File: src/rtl/sync_fifo_pkg.sv
// Shared constants and helpers for the single-clock FIFO.
// Imported by the interface, the storage array and the top level.
package sync_fifo_pkg;

  localparam int DEFAULT_WIDTH = 8;
  localparam int DEFAULT_DEPTH = 4;

  // Accept decisions for one clock cycle.
  typedef struct packed {
    logic wr;
    logic rd;
  } fifo_acc_t;

  function automatic int addr_w(input int depth);
    return $clog2(depth);
  endfunction

endpackage

File: src/rtl/sync_fifo_if.sv
// Producer/consumer handshake bundle for the FIFO.
// The dut modport sits on the FIFO side; the tb modport sits on the driving side.
interface fifo_if
  import sync_fifo_pkg::*;
#(
  parameter int WIDTH = DEFAULT_WIDTH
) (
  input logic clk,
  input logic rst
);

  logic             wr_en;
  logic             rd_en;
  logic [WIDTH-1:0] din;
  logic [WIDTH-1:0] dout;
  logic             full;
  logic             empty;

  modport dut (
    input  clk, rst, wr_en, rd_en, din,
    output dout, full, empty
  );

  modport tb (
    input  clk, rst, dout, full, empty,
    output wr_en, rd_en, din
  );

endinterface

File: src/rtl/sync_fifo_mem.sv
// WIDTH x DEPTH storage with one synchronous write port and one registered read port.
// Only the read register is reset; the array keeps whatever it held.
module sync_fifo_mem
  import sync_fifo_pkg::*;
#(
  parameter int WIDTH = DEFAULT_WIDTH,
  parameter int DEPTH = DEFAULT_DEPTH
) (
  input  logic                     clk,
  input  logic                     rst,
  input  logic                     wr_en_i,
  input  logic [addr_w(DEPTH)-1:0] wr_addr_i,
  input  logic [WIDTH-1:0]         wr_data_i,
  input  logic                     rd_en_i,
  input  logic [addr_w(DEPTH)-1:0] rd_addr_i,
  output logic [WIDTH-1:0]         rd_data_o
);

  logic [WIDTH-1:0] mem_q [DEPTH];
  logic [WIDTH-1:0] rd_data_q;

  always_ff @(posedge clk) begin
    if (wr_en_i) begin
      mem_q[wr_addr_i] <= wr_data_i;
    end
  end

  // A same-address write in this cycle is not visible here: the old word is returned.
  always_ff @(posedge clk or negedge rst) begin
    if (!rst) begin
      rd_data_q <= '0;
    end else if (rd_en_i) begin
      rd_data_q <= mem_q[rd_addr_i];
    end
  end

  assign rd_data_o = rd_data_q;

endmodule

File: src/rtl/sync_fifo.sv
// Single-clock FIFO: wrapping pointers, occupancy counter, status flags and
// one-cycle overflow/underflow pulses around a registered-read storage array.
module sync_fifo
  import sync_fifo_pkg::*;
#(
  parameter int WIDTH = DEFAULT_WIDTH,
  parameter int DEPTH = DEFAULT_DEPTH   // power of two, >= 2
) (
  input  logic                   clk,
  input  logic                   rst,
  fifo_if.dut                    bus,
  output logic [addr_w(DEPTH):0] count,
  output logic                   overflow,
  output logic                   underflow
);

  localparam int          AW       = addr_w(DEPTH);
  localparam logic [AW:0] CNT_FULL = (AW+1)'(DEPTH);
  localparam logic [AW:0] CNT_ONE  = (AW+1)'(1);

  logic [AW-1:0] wptr_q, wptr_d;
  logic [AW-1:0] rptr_q, rptr_d;
  logic [AW:0]   count_q, count_d;
  logic          overflow_q, overflow_d;
  logic          underflow_q, underflow_d;
  logic          full_w, empty_w;
  fifo_acc_t     acc;

  assign full_w  = (count_q == CNT_FULL);
  assign empty_w = (count_q == '0);

  // A read frees a slot in the same cycle, so a full FIFO still takes a write alongside it.
  assign acc.rd = bus.rd_en & ~empty_w;
  assign acc.wr = bus.wr_en & (~full_w | acc.rd);

  always_comb begin
    wptr_d      = wptr_q;
    rptr_d      = rptr_q;
    count_d     = count_q;
    overflow_d  = bus.wr_en & ~acc.wr;
    underflow_d = bus.rd_en & ~acc.rd;
    // DEPTH is a power of two, so pointers wrap by natural overflow.
    if (acc.wr) begin
      wptr_d = wptr_q + AW'(1);
    end
    if (acc.rd) begin
      rptr_d = rptr_q + AW'(1);
    end
    case ({acc.wr, acc.rd})
      2'b10:   count_d = count_q + CNT_ONE;
      2'b01:   count_d = count_q - CNT_ONE;
      default: count_d = count_q;
    endcase
  end

  always_ff @(posedge clk or negedge rst) begin
    if (!rst) begin
      wptr_q      <= '0;
      rptr_q      <= '0;
      count_q     <= '0;
      overflow_q  <= 1'b0;
      underflow_q <= 1'b0;
    end else begin
      wptr_q      <= wptr_d;
      rptr_q      <= rptr_d;
      count_q     <= count_d;
      overflow_q  <= overflow_d;
      underflow_q <= underflow_d;
    end
  end

  sync_fifo_mem #(
    .WIDTH (WIDTH),
    .DEPTH (DEPTH)
  ) u_mem (
    .clk       (clk),
    .rst       (rst),
    .wr_en_i   (acc.wr),
    .wr_addr_i (wptr_q),
    .wr_data_i (bus.din),
    .rd_en_i   (acc.rd),
    .rd_addr_i (rptr_q),
    .rd_data_o (bus.dout)
  );

  assign bus.full  = full_w;
  assign bus.empty = empty_w;
  assign count     = count_q;
  assign overflow  = overflow_q;
  assign underflow = underflow_q;

endmodule

File: src/flat_wrapper.sv
// flat-port wrapper written by rule: the top's interface ports become plain ports
module sync_fifo_flat import sync_fifo_pkg::*;
#(
  parameter int WIDTH = DEFAULT_WIDTH,
  parameter int DEPTH = DEFAULT_DEPTH                        
)
  (clk, rst, count, overflow, underflow, bus_wr_en, bus_rd_en, bus_din, bus_dout, bus_full, bus_empty);
  fifo_if #(.WIDTH(WIDTH)) bus_i (.clk(clk), .rst(rst));
  input  logic clk;
  input  logic rst;
  output logic [addr_w(DEPTH):0] count;
  output logic overflow;
  output logic underflow;
  input wire logic [$bits(bus_i.wr_en)-1:0] bus_wr_en;
  input wire logic [$bits(bus_i.rd_en)-1:0] bus_rd_en;
  input wire logic [$bits(bus_i.din)-1:0] bus_din;
  output wire logic [$bits(bus_i.dout)-1:0] bus_dout;
  output wire logic [$bits(bus_i.full)-1:0] bus_full;
  output wire logic [$bits(bus_i.empty)-1:0] bus_empty;
  assign bus_i.wr_en = bus_wr_en;
  assign bus_i.rd_en = bus_rd_en;
  assign bus_i.din = bus_din;
  assign bus_dout = bus_i.dout;
  assign bus_full = bus_i.full;
  assign bus_empty = bus_i.empty;
  sync_fifo #(.WIDTH(WIDTH), .DEPTH(DEPTH)) u_core (.clk(clk), .rst(rst), .bus(bus_i), .count(count), .overflow(overflow), .underflow(underflow));
endmodule
File: config.mk
export PLATFORM = asap7
export DESIGN_NAME = sync_fifo_flat
export DESIGN_NICKNAME = d
export VERILOG_FILES = /design/src/rtl/sync_fifo_pkg.sv /design/src/rtl/sync_fifo_if.sv /design/src/rtl/sync_fifo_mem.sv /design/src/rtl/sync_fifo.sv /design/src/flat_wrapper.sv
export SDC_FILE = /design/constraint.sdc
export NUM_CORES = 1
export LEC_CHECK = 0
export BUFFER_PORTS_ARGS = -buffer_cell BUFx2_ASAP7_75t_R
export CAP_MARGIN = 20
export CORE_AREA = 1 1 11.2 11.4
export CORNER = TC
export CTS_BUF_LIST = BUFx16f_ASAP7_75t_R
export CTS_CLUSTER_DIAMETER = 8
export DETAILED_ROUTE_END_ITERATION = 8
export DIE_AREA = 0 0 12.2 12.4
export GPL_TIMING_DRIVEN = 0
export SLEW_MARGIN = 20
export SYNTH_ARGS = -nofsm -noshare
export SYNTH_HDL_FRONTEND = slang
export SYNTH_SLANG_ARGS = --single-unit
File: constraint.sdc
# times in ps, capacitances in fF
create_clock -name clk -period 430 [get_ports clk]
set_clock_uncertainty 20 [all_clocks]
set_input_delay 129 -clock clk [delete_from_list [all_inputs] [get_ports clk]]
set_output_delay 129 -clock clk [all_outputs]
set_load 3 [all_outputs]
File: asap7_excerpts/config.mk
# From asap7/config.mk (excerpt)
# The design's config.mk overrides what is set with ?=.
export DONT_USE_CELLS          = *x1p*_ASAP7* *xp*_ASAP7*
export DONT_USE_CELLS          += SDF* ICG*
export IO_PLACER_H             ?= M4
export IO_PLACER_V             ?= M5
export PLACE_DENSITY ?= 0.60
export MIN_ROUTING_LAYER       ?= M2
export MIN_CLK_ROUTING_LAYER   ?= M4
export MAX_ROUTING_LAYER       ?= M7
File: asap7_excerpts/tech.lef
# From asap7/lef/asap7_tech_1x_201209.lef (excerpt)
LAYER M2
  TYPE ROUTING ;
  DIRECTION HORIZONTAL ;
  WIDTH 0.018 ;
  PITCH 0.045 0.036 ;
END M2
LAYER M3
  TYPE ROUTING ;
  DIRECTION VERTICAL ;
  PITCH 0.036 ;
  WIDTH 0.018 ;
END M3
LAYER M4
  TYPE ROUTING ;
  DIRECTION HORIZONTAL ;
  PITCH 0.048 ;
  WIDTH 0.024 ;
END M4
LAYER M5
  TYPE ROUTING ;
  DIRECTION VERTICAL ;
  PITCH 0.048 ;
  WIDTH 0.024 ;
END M5
LAYER M6
  TYPE ROUTING ;
  DIRECTION HORIZONTAL ;
  PITCH 0.064 ;
  WIDTH 0.032 ;
END M6
LAYER M7
  TYPE ROUTING ;
  DIRECTION VERTICAL ;
  PITCH 0.064 ;
  WIDTH 0.032 ;
  TYPE ROUTING ;
  DIRECTION VERTICAL ;
END M7
# From asap7/lef/asap7sc7p5t_28_R_1x_220121a.lef (excerpt)
SITE asap7sc7p5t
  CLASS CORE ;
  SIZE 0.054 BY 0.270 ;
END asap7sc7p5t
File: asap7_excerpts/setRC.tcl
# From asap7/setRC.tcl (excerpt)
# kohm/um and fF/um, for estimates until the routed wires are extracted.
set_layer_rc -layer M2 -resistance 4.62311E-02 -capacitance 1.84542E-01
set_layer_rc -layer M3 -resistance 3.63251E-02 -capacitance 1.53955E-01
set_layer_rc -layer M4 -resistance 2.03083E-02 -capacitance 1.89434E-01
set_layer_rc -layer M5 -resistance 1.93005E-02 -capacitance 1.71593E-01
set_layer_rc -layer M6 -resistance 1.18619E-02 -capacitance 1.76146E-01
set_layer_rc -layer M7 -resistance 1.25311E-02 -capacitance 1.47030E-01
set_wire_rc -signal -resistance 3.23151E-02 -capacitance 1.73323E-01
set_wire_rc -clock -resistance 5.13971E-02 -capacitance 1.44549E-01
File: asap7_excerpts/cells.lib
/* An excerpt, not the whole library; the values are those that the flow read. Cells: for some kinds
   of gate, the type with the most total area after synthesis of the first run. It also covers part
   of the worst setup path after synthesis of the first run. Some of that path's arcs have their
   delay table, in full. All files have the units and conditions of the first. Other cells,
   attributes and tables are omitted. */
/* asap7/lib/NLDM/asap7sc7p5t_INVBUF_RVT_TT_nldm_220122.lib.gz */
library (asap7sc7p5t_INVBUF_RVT_TT_nldm_211120) {
  delay_model : table_lookup;
  capacitive_load_unit (1,ff);
  leakage_power_unit : "1pW";
  time_unit : "1ps";
  voltage_unit : "1V";
  nom_temperature : 25;
  nom_voltage : 0.7;
  operating_conditions (PVT_0P7V_25C) {
    process : 1;
    temperature : 25;
    voltage : 0.7;
  }
  lu_table_template (delay_template_7x7_x1) {
    variable_1 : input_net_transition;
    variable_2 : total_output_net_capacitance;
  }
  cell (INVx1_ASAP7_75t_R) {
    area : 0.04374;
    leakage_power () {
      value : 51.1588;
    }
    pin (Y) {
      direction : output;
      function : "!A";
    }
    pin (A) {
      direction : input;
      capacitance : 0.619928;
    }
  }
  cell (INVx2_ASAP7_75t_R) {
    area : 0.05832;
    pin (Y) {
      direction : output;
      function : "!A";
      timing () {
        related_pin : "A";
        timing_sense : negative_unate;
        timing_type : combinational;
        cell_rise (delay_template_7x7_x1) {
          index_1 ("5, 10, 20, 40, 80, 160, 320");
          index_2 ("1.44, 2.88, 5.76, 11.52, 23.04, 46.08, 92.16");
          values ( \
            "6.49347, 9.41474, 15.2047, 26.5584, 49.3146, 94.8683, 185.85", \
            "8.27935, 11.1874, 16.9408, 28.3718, 51.0889, 96.5722, 187.521", \
            "11.0707, 14.8192, 20.7805, 32.1129, 54.7735, 100.292, 191.147", \
            "14.8689, 20.0835, 27.8112, 39.6002, 62.1793, 107.58, 198.812", \
            "20.0249, 27.2426, 38.1003, 53.869, 77.4781, 122.866, 213.88", \
            "27.0267, 36.9854, 52.263, 74.0819, 105.708, 153.744, 243.782", \
            "36.7686, 50.5268, 71.2707, 101.886, 145.512, 209.626, 305.512" \
          );
        }
      }
    }
    pin (A) {
      direction : input;
      capacitance : 1.19281;
    }
  }
}
/* asap7/lib/NLDM/asap7sc7p5t_SEQ_RVT_TT_nldm_220123.lib */
library (asap7sc7p5t_SEQ_RVT_TT_nldm_220123) {
  cell (DFFHQNx1_ASAP7_75t_R) {
    area : 0.2916;
    leakage_power () {
      value : 229.737;
    }
    pin (QN) {
      direction : output;
      function : "IQN";
    }
    pin (CLK) {
      direction : input;
      capacitance : 0.474736;
    }
    pin (D) {
      direction : input;
      capacitance : 0.558822;
    }
    ff (IQN,IQNN) {
      clocked_on : "CLK";
      next_state : "!D";
    }
  }
}
/* asap7/lib/NLDM/asap7sc7p5t_SIMPLE_RVT_TT_nldm_211120.lib.gz */
library (asap7sc7p5t_SIMPLE_RVT_TT_nldm_211120) {
  lu_table_template (delay_template_7x7_x1) {
    variable_1 : input_net_transition;
    variable_2 : total_output_net_capacitance;
  }
  cell (AND3x1_ASAP7_75t_R) {
    area : 0.08748;
    leakage_power () {
      value : 100.76;
    }
    pin (Y) {
      direction : output;
      function : "(A * B * C)";
    }
    pin (A) {
      direction : input;
      capacitance : 0.589755;
    }
    pin (B) {
      direction : input;
      capacitance : 0.553015;
    }
    pin (C) {
      direction : input;
      capacitance : 0.55229;
    }
  }
  cell (AND4x2_ASAP7_75t_R) {
    area : 0.11664;
    pin (Y) {
      direction : output;
      function : "(A * B * C * D)";
      timing () {
        related_pin : "D";
        timing_sense : positive_unate;
        timing_type : combinational;
        cell_rise (delay_template_7x7_x1) {
          index_1 ("5, 10, 20, 40, 80, 160, 320");
          index_2 ("1.44, 2.88, 5.76, 11.52, 23.04, 46.08, 92.16");
          values ( \
            "35.8505, 40.578, 48.2422, 61.3045, 85.008, 130.962, 222.242", \
            "36.7973, 41.5265, 49.1926, 62.25, 85.9679, 131.902, 223.204", \
            "38.3768, 43.1163, 50.7862, 63.8108, 87.5492, 133.474, 224.782", \
            "41.1233, 45.8647, 53.5304, 66.5507, 90.2884, 136.222, 227.52", \
            "45.4448, 50.3057, 58.1236, 71.3448, 95.1587, 141.118, 232.412", \
            "51.8977, 56.9762, 64.9899, 78.3974, 102.398, 148.633, 239.911", \
            "61.5785, 66.982, 75.4104, 89.1755, 113.499, 159.835, 251.369" \
          );
        }
      }
    }
    pin (A) {
      direction : input;
      capacitance : 0.594102;
    }
    pin (B) {
      direction : input;
      capacitance : 0.551155;
    }
    pin (C) {
      direction : input;
      capacitance : 0.548683;
    }
    pin (D) {
      direction : input;
      capacitance : 0.565816;
    }
  }
}
Word level (Yosys, flattened, before mapping). Memory sizes are Yosys's and may differ from the RTL's. A register that Yosys moved wholly into a read port is not among the register bits. Cells that the tools add are included.

Register bits after elaboration: 9. Bits of input ports: 12. Memories kept: 1. Bits in writable memories: 32.

Equal/unequal tests: 3. Multiplexer cells: 3. Add/sub/neg operators: 4. Reductions and logical operators: 3. Bitwise logic cells: 9.

Memory list: u_core.u_mem.mem_q (depth 4, bits a word 8, read ports 1, clocked after memory_dff 1, write ports 1, line sync_fifo_mem.sv:19) `logic [WIDTH-1:0] mem_q [DEPTH];`.

Operator list (number): case mux 3 bit (2 select lines) (1); adder 2 x 1 -> 2 bit (second input constant) (2); AND 1 bit (4); NOT 1 bit (4); adder 3 x 1 -> 3 bit (second input constant) (1); equality test 3 bit (second input constant) (1); logical NOT 3 bit (1); subtractor 3 x 1 -> 3 bit (second input constant) (1); equality test 2 x 1 -> 1 bit (second input constant) (1); equality test 2 bit (second input constant) (1); two-way mux 1 bit (2); nonzero test 2 bit (1); logical NOT 1 bit (1); OR 1 bit (1).

Depth between registers and ports, before layout. Gate-level depths: netlist of the first run.

Word-level depth: 7. Gate-level depth with buffers: 7. Gate-level depth less buffers: 4.

By module. From an unflattened synthesis of the first run, not the netlist that was laid out.

Cells, all modules: 251. Area, all modules: 33.928 um^2.

By module, submodules not included: sync_fifo_mem (sequential area each 12.364 um^2, cells each 200, area each 26.492 um^2, times used 1); sync_fifo (sequential area each 3.412 um^2, cells each 51, area each 7.436 um^2, times used 1).

Worst setup path before layout of the first run. No wires, ideal clock.

Path type: input port to flip-flop. Start: in bus_rd_en. End: mem u_core.u_mem.mem_q[3][0] (netlist name). Slack: 124.6 ps. Cell stages on the path: 6. Arrival time: 267.5 ps. Buffers on the path: 2. Path through: BUFx3 INVx2 AND4x2 BUFx3 OR3x1 OA21x2.

Cells in the longest elaborated chain, start to end: 5.

RTL lines: start: declaration (line flat_wrapper.sv:15) `input wire logic [$bits(bus_i.rd_en)-1:0] bus_rd_en;`; AND 1 bit (line sync_fifo.sv:33) `assign acc.rd = bus.rd_en & ~empty_w;`; OR 1 bit (line sync_fifo.sv:34) `assign acc.wr = bus.wr_en & (~full_w | acc.rd);`; AND 1 bit (line sync_fifo.sv:34); two-way mux 1 bit (line sync_fifo_mem.sv:23) `if (wr_en_i) begin`; two-way mux 1 bit (implied by the code) (line sync_fifo_mem.sv:24) `mem_q[wr_addr_i] <= wr_data_i;`; end: declaration (line sync_fifo_mem.sv:19).

Every way passes these cells.

Final worst setup path of the first run.
Start: reg u_core.count_q[1], in the netlist u_core.count[1]. End: out bus_empty.

Cells in the longest elaborated chain, start to end: 1.

RTL lines: start: declaration (line sync_fifo.sv:23) `logic [AW:0] count_q, count_d;`; start signal: assignment (line sync_fifo.sv:66) `count_q <= count_d;`; logical NOT 3 bit (line sync_fifo.sv:30) `assign empty_w = (count_q == '0);`; end: declaration (line flat_wrapper.sv:19) `output wire logic [$bits(bus_i.empty)-1:0] bus_empty;`.

Every way passes these cells.

The excerpt's cells in the synthesized netlist of the first run.
Cells by type: DFFHQNx1 (number 32, total area 9.331 um^2); AND3x1 (number 32, total area 2.799 um^2); INVx1 (number 48, total area 2.100 um^2); AND4x2 (number 1, total area 0.117 um^2); INVx2 (number 2, total area 0.117 um^2); other types (26) (number 157, total area 21.083 um^2); all cells (number 272, total area 35.546 um^2).

Slew, load and delay along the worst setup path after synthesis of the first run. No wires, ideal clock.

Path type: input port to flip-flop. Input arrival: 129.0 ps.

Arc by arc: BUFx3 (pins A to Y, edge in and out fall to fall, slew at the input 0.0 ps, output load 6.65 fF, cell delay 22.0 ps); INVx2 (pins A to Y, edge in and out fall to rise, slew at the input 19.4 ps, output load 3.34 fF, cell delay 15.6 ps); AND4x2 (pins D to Y, edge in and out rise to rise, slew at the input 18.8 ps, output load 0.63 fF, cell delay 35.5 ps); BUFx3 (pins A to Y, edge in and out rise to rise, slew at the input 13.2 ps, output load 6.78 fF, cell delay 26.2 ps); OR3x1 (pins B to Y, edge in and out rise to rise, slew at the input 24.0 ps, output load 0.57 fF, cell delay 18.8 ps); OA21x2 (pins B to Y, edge in and out rise to rise, slew at the input 9.1 ps, output load 0.56 fF, cell delay 20.5 ps).

Arrival time: 267.5 ps. Data required time: 392.1 ps. Slack: 124.6 ps.

==> results of run 1 <==
[routing by layer]
layer | share of wire, % | up-vias | GRT usage (%)
M1 | - | 968 | -
M2 | 42 | 1232 | 11.9
M3 | 48 | 96 | 10.5
M4 | 6.0 | 23 | 1.39
M5 | 3.4 | 0 | 1.77
M6 | 0 | 0 | 0
M7 | 0 | - | 0
[flip-flops by register name (all words and copies together), names as in the netlist]
signal,cells
u_core.count,3
u_core.underflow,1
u_core.rptr_q,2
u_core.u_mem.mem_q,32
u_core.wptr_q,2
u_core.overflow,1
u_core.u_mem.rd_data_o,8
[area by class of cell]
type                    instances  area, sq um
plain buffers                  17         2.06
clock buffers                   5         1.60
clock inverters                 3        0.219
fillers                       560         62.0
inverters                      52         2.45
multi-input cells             153         15.2
flip-flops and latches         49         15.8
well taps                      76         2.22
tie cells                      17        0.744
repair buffers                 26         1.90
[worst paths after layout]
kind,cells past startpoint,endpoint,startpoint,slack (ps)
max in group asynchronous,1,u_core.u_mem.rd_data_o[6],rst,294
max reg2reg,7,u_core.u_mem.mem_q[1][1],u_core.count[1],169
min reg2reg,2,u_core.u_mem.mem_q[3][3],u_core.u_mem.mem_q[3][3],47
max,4,bus_empty,u_core.count[1],74
min,2,u_core.u_mem.mem_q[3][3],u_core.u_mem.mem_q[3][3],47
min in group asynchronous,1,u_core.wptr_q[1],rst,74
[power breakdown]
group | internal [mW] | total (mW) | switching, mW
clock network | 0.0832 | 0.136 | 0.0525
registers | 0.247 | 0.280 | 0.0327
logic | 0.181 | 0.341 | 0.160
total | 0.511 | 0.756 | 0.245
[kinds of logic (layout without fill, tap and decap cells)]
family                 count (synthesis)  count (layout)  synth area share, %
other                                  1              17                0.123
buffers and inverters                 69             103                 12.7
flip-flops                            49              49                 44.4
AO/OA/AOI/OAI                         63              63                 18.5
XOR/XNOR                               5               5                 2.30
AND/OR/NAND/NOR                       85              85                 22.1
[cells in the final DEF, fill, tap and decap left out, drive strengths merged]
cell type / netlist / layout
NAND3: 1 / 1
DFFASRHQN: 17 / 17
OR3: 20 / 20
DFFHQN: 32 / 32
OR5: 1 / 1
XOR2: 1 / 1
TIEHI: 1 / 17
AND3: 32 / 32
AND2: 2 / 2
NAND2: 21 / 21
NOR2: 3 / 3
OA211: 17 / 17
AO21: 26 / 26
OA21: 20 / 20
INV: 52 / 55
AND4: 3 / 3
OR2: 1 / 1
OR4: 1 / 1
XNOR2: 4 / 4
BUF: 17 / 48
[tightest hold or removal path, delay by kind of cell, from the launching register on]
kind / cells / cell delay (ps)
buffers and inverters: 1 / 10
AOI/OAI and AO/OA: 1 / 23
DFF: 1 / 47
[stage by stage]
step                area (sq um)  worst slack [ps]  power, mW
global placement            40.4              96.1      0.624
global route                42.2              65.0      0.786
floorplan                   36.2               125      0.573
detailed placement          40.4              95.5      0.626
CTS                         42.2              72.5      0.761
finish                      42.2              74.1      0.756
==> summary.txt, run 1 <==
Placement
  – DP Wirelength: 476 um
  – Final GP Congestion: 0.541
  – Buffers on Ports: 26
  – Dpl cells: 390

STA
  – Fmax: 2810 MHz
  – RSZ-0062 raised after global routing: false
  – Hold_ws: 47.3 ps
  – Tightest Pin Transition: 75.5 ps
  – Post-layout min period: 356 ps
  – Max Slew Vio Count: 0
  – Max-slew headroom: 76.4%
  – Number of setup violations in the final report: 0
  – Final hold viol count: 0
  – Setup_tns: 0 ps
  – Final Cycle Share: 82.8%

Synth
  – Top-count cell post-synth: INVx1
  – Synth top area share: 26.3%
  – Cells after synthesis: 272
  – Ranking of synthesized cells by area: DFFHQNx1, DFFASRHQNx1, AND3x1, INVx1, OA21x2
  – Synth async-reset ratio: 34.7%
  – Post-synthesis cell type count: 31
  – Sequential-to-total area share from yosys stat: 44.4%
  – Biggest area consumer among synthesized cells: DFFHQNx1
  – Syn Std Cell Area: 35.5 sq um
  – Post-synth top cells: INVx1, AND3x1, DFFHQNx1, OA21x2, OR3x1
  – Syn avg cell area: 0.131 sq um
  – Primary FF master, synth: DFFHQNx1
  – Seq cells post-synth: 49
  – Ys Warns: 1

Die
  – Die area: 151 sq um
  – Rows: 38
  – IO Count: 27
  – Core area: 104 sq um
  – Die height: 12.4 um
  – Initial Util: 34.1%
  – Die Wd: 12.2 um

Setup path
  – Critical path class: register to primary output
  – CP Launch Type: register
  – Maximum fanout along the worst path: 8
  – CP top delay family: buffers and inverters
  – Critical Path Sink Type: primary output
  – Largest stage delay on the critical path: 66 ps
  – Critical path arrival: 207 ps
  – Cell Chain, Critical Path: BUFx12f, NAND3x1, INVx1, BUFx2
  – Worst EP required: 281 ps
  – CP max stage cell: DFFASRHQNx1
  – Crit path buffers/inverters: 3

Clock network
  – Clk pin slew, worst setup/hold paths: 12 ps
  – Htree depth: 2
  – Later-pin clock latency in the skew report: 41 ps
  – Clock sink count: 49
  – Num CTS Buffers: 5
  – Clock root buffer master: BUFx16f
  – Resized Gates After CTS: 0
  – Setup Fix Bufs, Post-CTS: 0
  – CTS tree: done
  – Cts-stage hold buffer count: 0
  – Clock Tree Buf Depth: 2

Detailed routing
  – Via density: 5.83
  – Routed wirelength normalized by instance count: 1.55 um
  – M3 WL post-DR: 298 um
  – DRT Pass-1 Iters: 2
  – Wl on M2: 258 um
  – Vias post-DR: 2,319
  – Post-Route WL: 616 um
  – ANT nets after route: 0
  – Iter 0 DRT Violations: 69
  – M4 WL: 37 um
  – Residual DRC: 0

Global routing
  – Largest net degree at the start of global routing: 18
  – Overflow after GRT: 0
  – Vias in the first global route: 2,138
  – First-pass GRT wire length: 1.01 mm
  – Overall Global Routing Usage: 5.23%

Finish
  – Area growth, synth to finish: 18.7%
  – Share of cells above drive strength 1: 37.6%
  – Nets: 333
  – Post-layout util: 40.5%
  – Post-route non-filler standard cell count: 398
  – N_diodes: 0

Status
  – Status: completed

Job
  – Max-cap viol count: 0

Hold path
  – Min-delay worst type: register to register

Power and ir drop
  – Worst VDD drop: 5.25 mV
  – LEAKAGE: 34.2 nW
  – Pwr dens: 17,900 mW/mm^2
Power figures use the tool's default switching activity.
==> inputs of run 2 (changes only) <==
- ABC_AREA: default -> 1
- CORE_AREA: 1 1 11.2 11.4 -> 1 1 10.9 11.1
- DIE_AREA: 0 0 12.2 12.4 -> 0 0 11.9 12.1
- clock period: 430 -> 323 ps (I/O delays scaled with it)
==> summary.txt, run 2 <==
Detailed routing
  – Iter 0 DRT Violations: 15 (-78%)
  – Residual DRC: 0 (unchanged)
  – Post-Route WL: 542 um (-12%)
  – ANT nets after route: 0 (unchanged)
  – DRT Pass-1 Iters: 4 (+2)
  – Via density: 5.58 (-4.2%)
  – Vias post-DR: 1,992 (-14%)
  – Routed wirelength normalized by instance count: 1.52 um (-1.9%)

Setup path
  – CP max stage cell: DFFASRHQNx1
  – Cell Chain, Critical Path: NAND2x2, NOR2x2, BUFx2
  – FF-to-FF setup slack: 31 ps (-138 ps)
  – Critical path class: register to primary output
  – CP Launch Type: register
  – Critical path startpoint: u_core.count[0]
  – Worst reg-to-reg path cell count: 8 (+1)
  – Worst EP required: 206 ps (-75 ps)
  – R2R Path End: u_core.u_mem.mem_q[0][6]
  – R2r startpoint: u_core.count[0]
  – Critical path arrival: 200 ps (-7 ps)
  – Critical Path Sink Type: primary output
  – Maximum fanout along the worst path: 4 (-4)
  – Largest stage delay on the critical path: 76 ps (+10 ps)

Power and ir drop
  – LEAKAGE: 29.4 nW (-14%)
  – Pwr dens: 25,600 mW/mm^2 (+43%)
  – Worst VDD drop: 5.54 mV (+5.6%)

Job
  – Max-cap viol count: 0 (unchanged)

Clock network
  – Clock sink count: 49 (unchanged)
  – CTS tree: done
  – Clock root buffer master: BUFx16f
  – Clk pin slew, worst setup/hold paths: 12 ps (about the same)
  – Later-pin clock latency in the skew report: 41 ps (about the same)
  – Num CTS Buffers: 5 (unchanged)
  – Htree depth: 2 (unchanged)
  – Clock Tree Buf Depth: 2 (unchanged)
  – Cts-stage hold buffer count: 0 (unchanged)

Synth
  – Post-synthesis cell type count: 23 (-26%)
  – Seq cells post-synth: 49 (unchanged)
  – Post-synth top cells: AO21x1, NOR2x1, DFFHQNx1, INVx1, AOI21x1
  – Biggest area consumer among synthesized cells: DFFHQNx1
  – Synth async-reset ratio: 34.7% (unchanged)
  – Syn avg cell area: 0.144 sq um (+10%)
  – Top-count cell post-synth: AO21x1
  – Primary FF master, synth: DFFHQNx1
  – Syn Std Cell Area: 33.1 sq um (-6.8%)
  – Ys Warns: 1 (unchanged)
  – Sequential-to-total area share from yosys stat: 47.6% (+3.2 points)
  – Synth top area share: 28.2% (+1.9 points)
  – Cells after synthesis: 230 (-15%)
  – Ranking of synthesized cells by area: DFFHQNx1, DFFASRHQNx1, AO21x1, NOR2x1, AOI21x1

Finish
  – Share of cells above drive strength 1: 23.7% (-14 points)
  – Max reg flops: 32 (unchanged)
  – Largest Register: u_core.u_mem.mem_q
  – N_diodes: 0 (unchanged)
  – Most frequent cells in the layout: AO21x1, NOR2x1, DFFHQNx1
  – Area growth, synth to finish: 20.9%
  – Most common cell after layout, fill and taps aside: AO21x1
  – Nets: 294 (-12%)

Global routing
  – Overall Global Routing Usage: 4.94% (-0.28 points)
  – First-pass GRT wire length: 900 um (-11%)
  – Vias in the first global route: 1,915 (-10%)
  – Overflow after GRT: 0 (unchanged)
  – Largest net degree at the start of global routing: 18 (unchanged)

Die
  – Initial Util: 33.8% (-0.37 points)
  – Core area: 98.2 sq um (-5.7%)
  – Die area: 144 sq um (-4.8%)
  – Die Wd: 11.9 um (-2.5%)
  – Rows: 37 (-2.6%)
  – Die height: 12.1 um (-2.4%)
  – IO Count: 27 (unchanged)

Hold path
  – Min-delay worst type: register to register
  – WHS Endpoint: u_core.u_mem.mem_q[2][6]
  – Hold path cells: 1 (-1)
  – Hold_sp: u_core.u_mem.mem_q[2][6]

Status
  – Status: completed

Placement
  – Buffers on Ports: 26 (unchanged)
  – Dpl ws: -22.3 ps (-118 ps)
  – Final GP Congestion: 0.510 (-5.7%)
  – DP Wirelength: 415 um (-13%)

STA
  – Final hold viol count: 0 (unchanged)
  – Final Cycle Share: 98.0%
  – Max Slew Vio Count: 0 (unchanged)
  – Setup_tns: 0 ps (unchanged)
  – Tightest Pin Transition: 98.5 ps (+23.1 ps)
  – Hold_ws: 32.3 ps (-15.0 ps)
  – Final WS setup: 6.51 ps (-67.6 ps)
  – Max-slew headroom: 69.2% (-7.2 points)
  – Number of setup violations in the final report: 0 (unchanged)
  – Post-layout min period: 316 ps
  – Fmax: 3160 MHz
[run 2: worst max-delay path by stage]
| stage | to | slack [ps] | cells after the start |
|---|---|---|---|
| final | bus_full | 7 | 3 |
| after global routing | bus_full | -0.04 | 3 |
| after CTS | u_core.u_mem.mem_q[1][7] | 3 | 7 |
| after detailed placement | u_core.u_mem.mem_q[3][5] | -22 | 7 |
| after global placement | u_core.u_mem.mem_q[3][5] | -19 | 7 |
| after floorplan | u_core.u_mem.mem_q[0][6] | 19 | 7 |
[run 2: metrics by stage]
step           total power [mW]  utilization (%)  cells  cell area [sq um]
6_report                   1.03             40.8    357               40.1
5_1_grt                    1.07             40.8    357               40.1
4_1_cts                    1.03             40.5    354               39.7
3_5_place_dp              0.848             38.6    346               37.9
3_3_place_gp              0.844             38.6    346               37.9
2_1_floorplan             0.775                -    246               33.8
[run 2: metal layers]
layer  vias to the layer above  part of all wire, %  global-route usage [%]  routed length [um]
M1                         833                    -                       -                   -
M2                        1085                   44                    11.2                 237
M3                          56                   46                    9.46                 249
M4                          18                  6.5                    1.68                  35
M5                           0                  3.7                    1.96                  20
M6                           0                    0                       0                   0
M7                           -                    0                       0                   0
[run 2: logic make-up after synthesis]
logic type      Yosys count  synth area share [%]
other cells               1                 0.132
flops                    49                  47.6
compound gates           80                  24.1
simple gates             61                  18.2
buf+inv                  32                  6.60
xor+xnor                  7                  3.39
[run 2: layout make-up]
| type | instances | area [sq um] |
|---|---|---|
| tap | 74 | 2.16 |
| buffer | 9 | 1.18 |
| clock inverter | 3 | 0.219 |
| fill | 510 | 58.1 |
| sequential | 49 | 15.8 |
| tie | 17 | 0.744 |
| clock buffer | 5 | 1.60 |
| multi-input combinational | 148 | 15.1 |
| timing repair buffer | 29 | 2.22 |
| inverter | 23 | 1.02 |
[run 2: timing repair]
action                     4_1_cts  5_1_grt
setup buffers                    0        3
pin swaps                        0        1
gates cloned                     0        0
gates resized for setup          1        0
setup endpoints to repair        1       16
[run 2: critical path, delay by kind of cell, from the launching register on]
kind / cells / cell delay (ps)
buf+inv: 1 / 28
flops: 1 / 76
simple gates: 2 / 53
[run 2: report_power, final]
group          switching [mW]  leakage (nW)  internal [mW]
Clock                  0.0705          2.79          0.111
Combinational           0.226          16.4          0.217
Sequential             0.0692          10.2          0.332
==> inputs of run 3 (changes only) <==
- clock period: 323 -> 350 ps (I/O delays scaled with it)
==> summary.txt, run 3 (synthesis results as in run 2) <==
Detailed routing
  – Vias post-DR: 1,971 (-1.1%)
  – Residual DRC: 0 (unchanged)
  – DRT Pass-1 Iters: 4 (unchanged)
  – Routed wirelength normalized by instance count: 1.52 um (+0.10%)
  – Post-Route WL: 538 um (-0.74%)
  – ANT nets after route: 0 (unchanged)
  – Iter 0 DRT Violations: 27 (+12)
  – Via density: 5.57 (-0.22%)

Clock network
  – Setup Fix Bufs, Post-CTS: 0 (unchanged)
  – Clock Tree Buf Depth: 2 (unchanged)
  – Clock sink count: 49 (unchanged)
  – Clock root buffer master: BUFx16f
  – Cts-stage hold buffer count: 0 (unchanged)
  – Resized Gates After CTS: 0 (-1)
  – Clk pin slew, worst setup/hold paths: 12 ps (about the same)
  – Htree depth: 2 (unchanged)
  – CTS tree: done
  – Num CTS Buffers: 5 (unchanged)
  – Later-pin clock latency in the skew report: 41 ps (about the same)

Die
  – Rows: 37 (unchanged)
  – Die Wd: 11.9 um (unchanged)
  – Die height: 12.1 um (unchanged)
  – Die area: 144 sq um (unchanged)
  – Initial Util: 33.8% (unchanged)
  – Core area: 98.2 sq um (unchanged)
  – IO Count: 27 (unchanged)

STA
  – Hold_ws: 32.2 ps (-0.0788 ps)
  – Final Cycle Share: 95.2%
  – Max-slew headroom: 67.3% (-1.9 points)
  – Post-layout min period: 333 ps
  – Final hold viol count: 0 (unchanged)
  – Fmax: 3000 MHz
  – Number of setup violations in the final report: 0 (unchanged)
  – Setup_tns: 0 ps (unchanged)
  – Final WS setup: 16.8 ps (+10.3 ps)
  – RSZ-0062 raised after global routing: false
  – Max Slew Vio Count: 0 (unchanged)
  – Tightest Pin Transition: 105 ps (+6.17 ps)

Global routing
  – Vias in the first global route: 1,914 (-0.052%)
  – Largest net degree at the start of global routing: 18 (unchanged)
  – First-pass GRT wire length: 898 um (-0.22%)
  – Overflow after GRT: 0 (unchanged)
  – Overall Global Routing Usage: 4.94% (about the same)

Placement
  – DP Wirelength: 415 um (unchanged)
  – Dpl cells: 346 (unchanged)
  – Buffers on Ports: 26 (unchanged)
  – Final GP Congestion: 0.510 (unchanged)
  – Dpl ws: -3.40 ps (+18.9 ps)

Finish
  – Nets: 291 (-1.0%)
  – Share of cells above drive strength 1: 22.5% (-1.2 points)
  – Most frequent cells in the layout: AO21x1, NOR2x1, DFFHQNx1
  – Area growth, synth to finish: 19.8%
  – Most common cell after layout, fill and taps aside: AO21x1
  – Largest Register: u_core.u_mem.mem_q
  – Post-route non-filler standard cell count: 354 (-0.84%)
  – N_diodes: 0 (unchanged)
  – Max reg flops: 32 (unchanged)

Setup path
  – Critical path class: register to primary output
  – CP Launch Type: register
  – Critical path arrival: 208 ps (+9 ps)
  – Maximum fanout along the worst path: 6 (+2)
  – Critical Path Sink Type: primary output
  – Worst EP required: 225 ps (+19 ps)

Power and ir drop
  – Gate power share: 42.9% (-0.3 points)
  – Net Switching: 0.336 mW (-8.2%)
  – Pwr dens: 23,700 mW/mm^2 (-7.5%)
  – Switching Fraction: 35.7% (about the same)
  – Worst VDD drop: 5.08 mV (-8.3%)
  – Reg power frac: 39.4% (+0.3 points)
  – LEAKAGE: 29.0 nW (-1.5%)
  – Tot Pwr: 0.941 mW (-8.2%)
  – Clock Power Share: 17.7% (about the same)
  – Internal power: 0.605 mW (-8.3%)

Job
  – Max-cap viol count: 0 (unchanged)

Hold path
  – Min-delay worst type: register to register

Status
  – Status: completed
-- run 3: layout make-up --
class                      instances  area (sq um)
clock inverter                     3         0.219
sequential                        49          15.8
fill                             508          58.5
timing repair buffer              26          1.90
tap                               74          2.16
clock buffer                       5          1.60
buffer                             9          1.18
tie                               17         0.744
inverter                          23          1.01
multi-input combinational        148          15.1
-- run 3: power by group through the flow --
stage / clock network, mW / logic (mW) / registers [mW]
detailed placement: 0 / 0.406 / 0.376
finish: 0.167 / 0.404 / 0.370
global route: 0.174 / 0.427 / 0.377
floorplan: 0 / 0.347 / 0.369
global placement: 0 / 0.404 / 0.375
CTS: 0.169 / 0.407 / 0.372
-- run 3: worst max-delay path, cell delays in order, from the launching register on --
cell and delay [ps]:
DFFASRHQNx1 74, INVx1 41, NOR2x1 24, BUFx2 28
-- run 3: layer usage --
metal | share of wire [%] | routed length (um) | up-vias | global-route usage [%]
M7 | 0 | 0 | - | 0
M1 | - | - | 827 | -
M5 | 3.7 | 20 | 0 | 1.96
M4 | 6.9 | 37 | 18 | 1.68
M6 | 0 | 0 | 0 | 0
M2 | 44 | 235 | 1063 | 11.2
M3 | 45 | 244 | 63 | 9.46
-- run 3: metrics by stage --
stage | instance area (sq um) | util, %
finish | 39.7 | 40.5
global route | 39.7 | 40.5
CTS | 39.7 | 40.5
detailed placement | 37.9 | 38.6
global placement | 37.9 | 38.6
floorplan | 33.8 | -
-- run 3: final timing paths --
check	cells after the start	endpoint	from	slack (ps)
worst max-delay path	3	bus_empty	u_core.count[2]	17
worst min-delay path	1	u_core.u_mem.mem_q[3][2]	u_core.u_mem.mem_q[3][2]	32
worst max register to register	7	u_core.u_mem.mem_q[0][6]	u_core.count[0]	30
worst min register to register	1	u_core.u_mem.mem_q[3][2]	u_core.u_mem.mem_q[3][2]	32
max in group asynchronous	1	u_core.u_mem.rd_data_o[0]	rst	239
min in group asynchronous	1	u_core.count[1]	rst	52
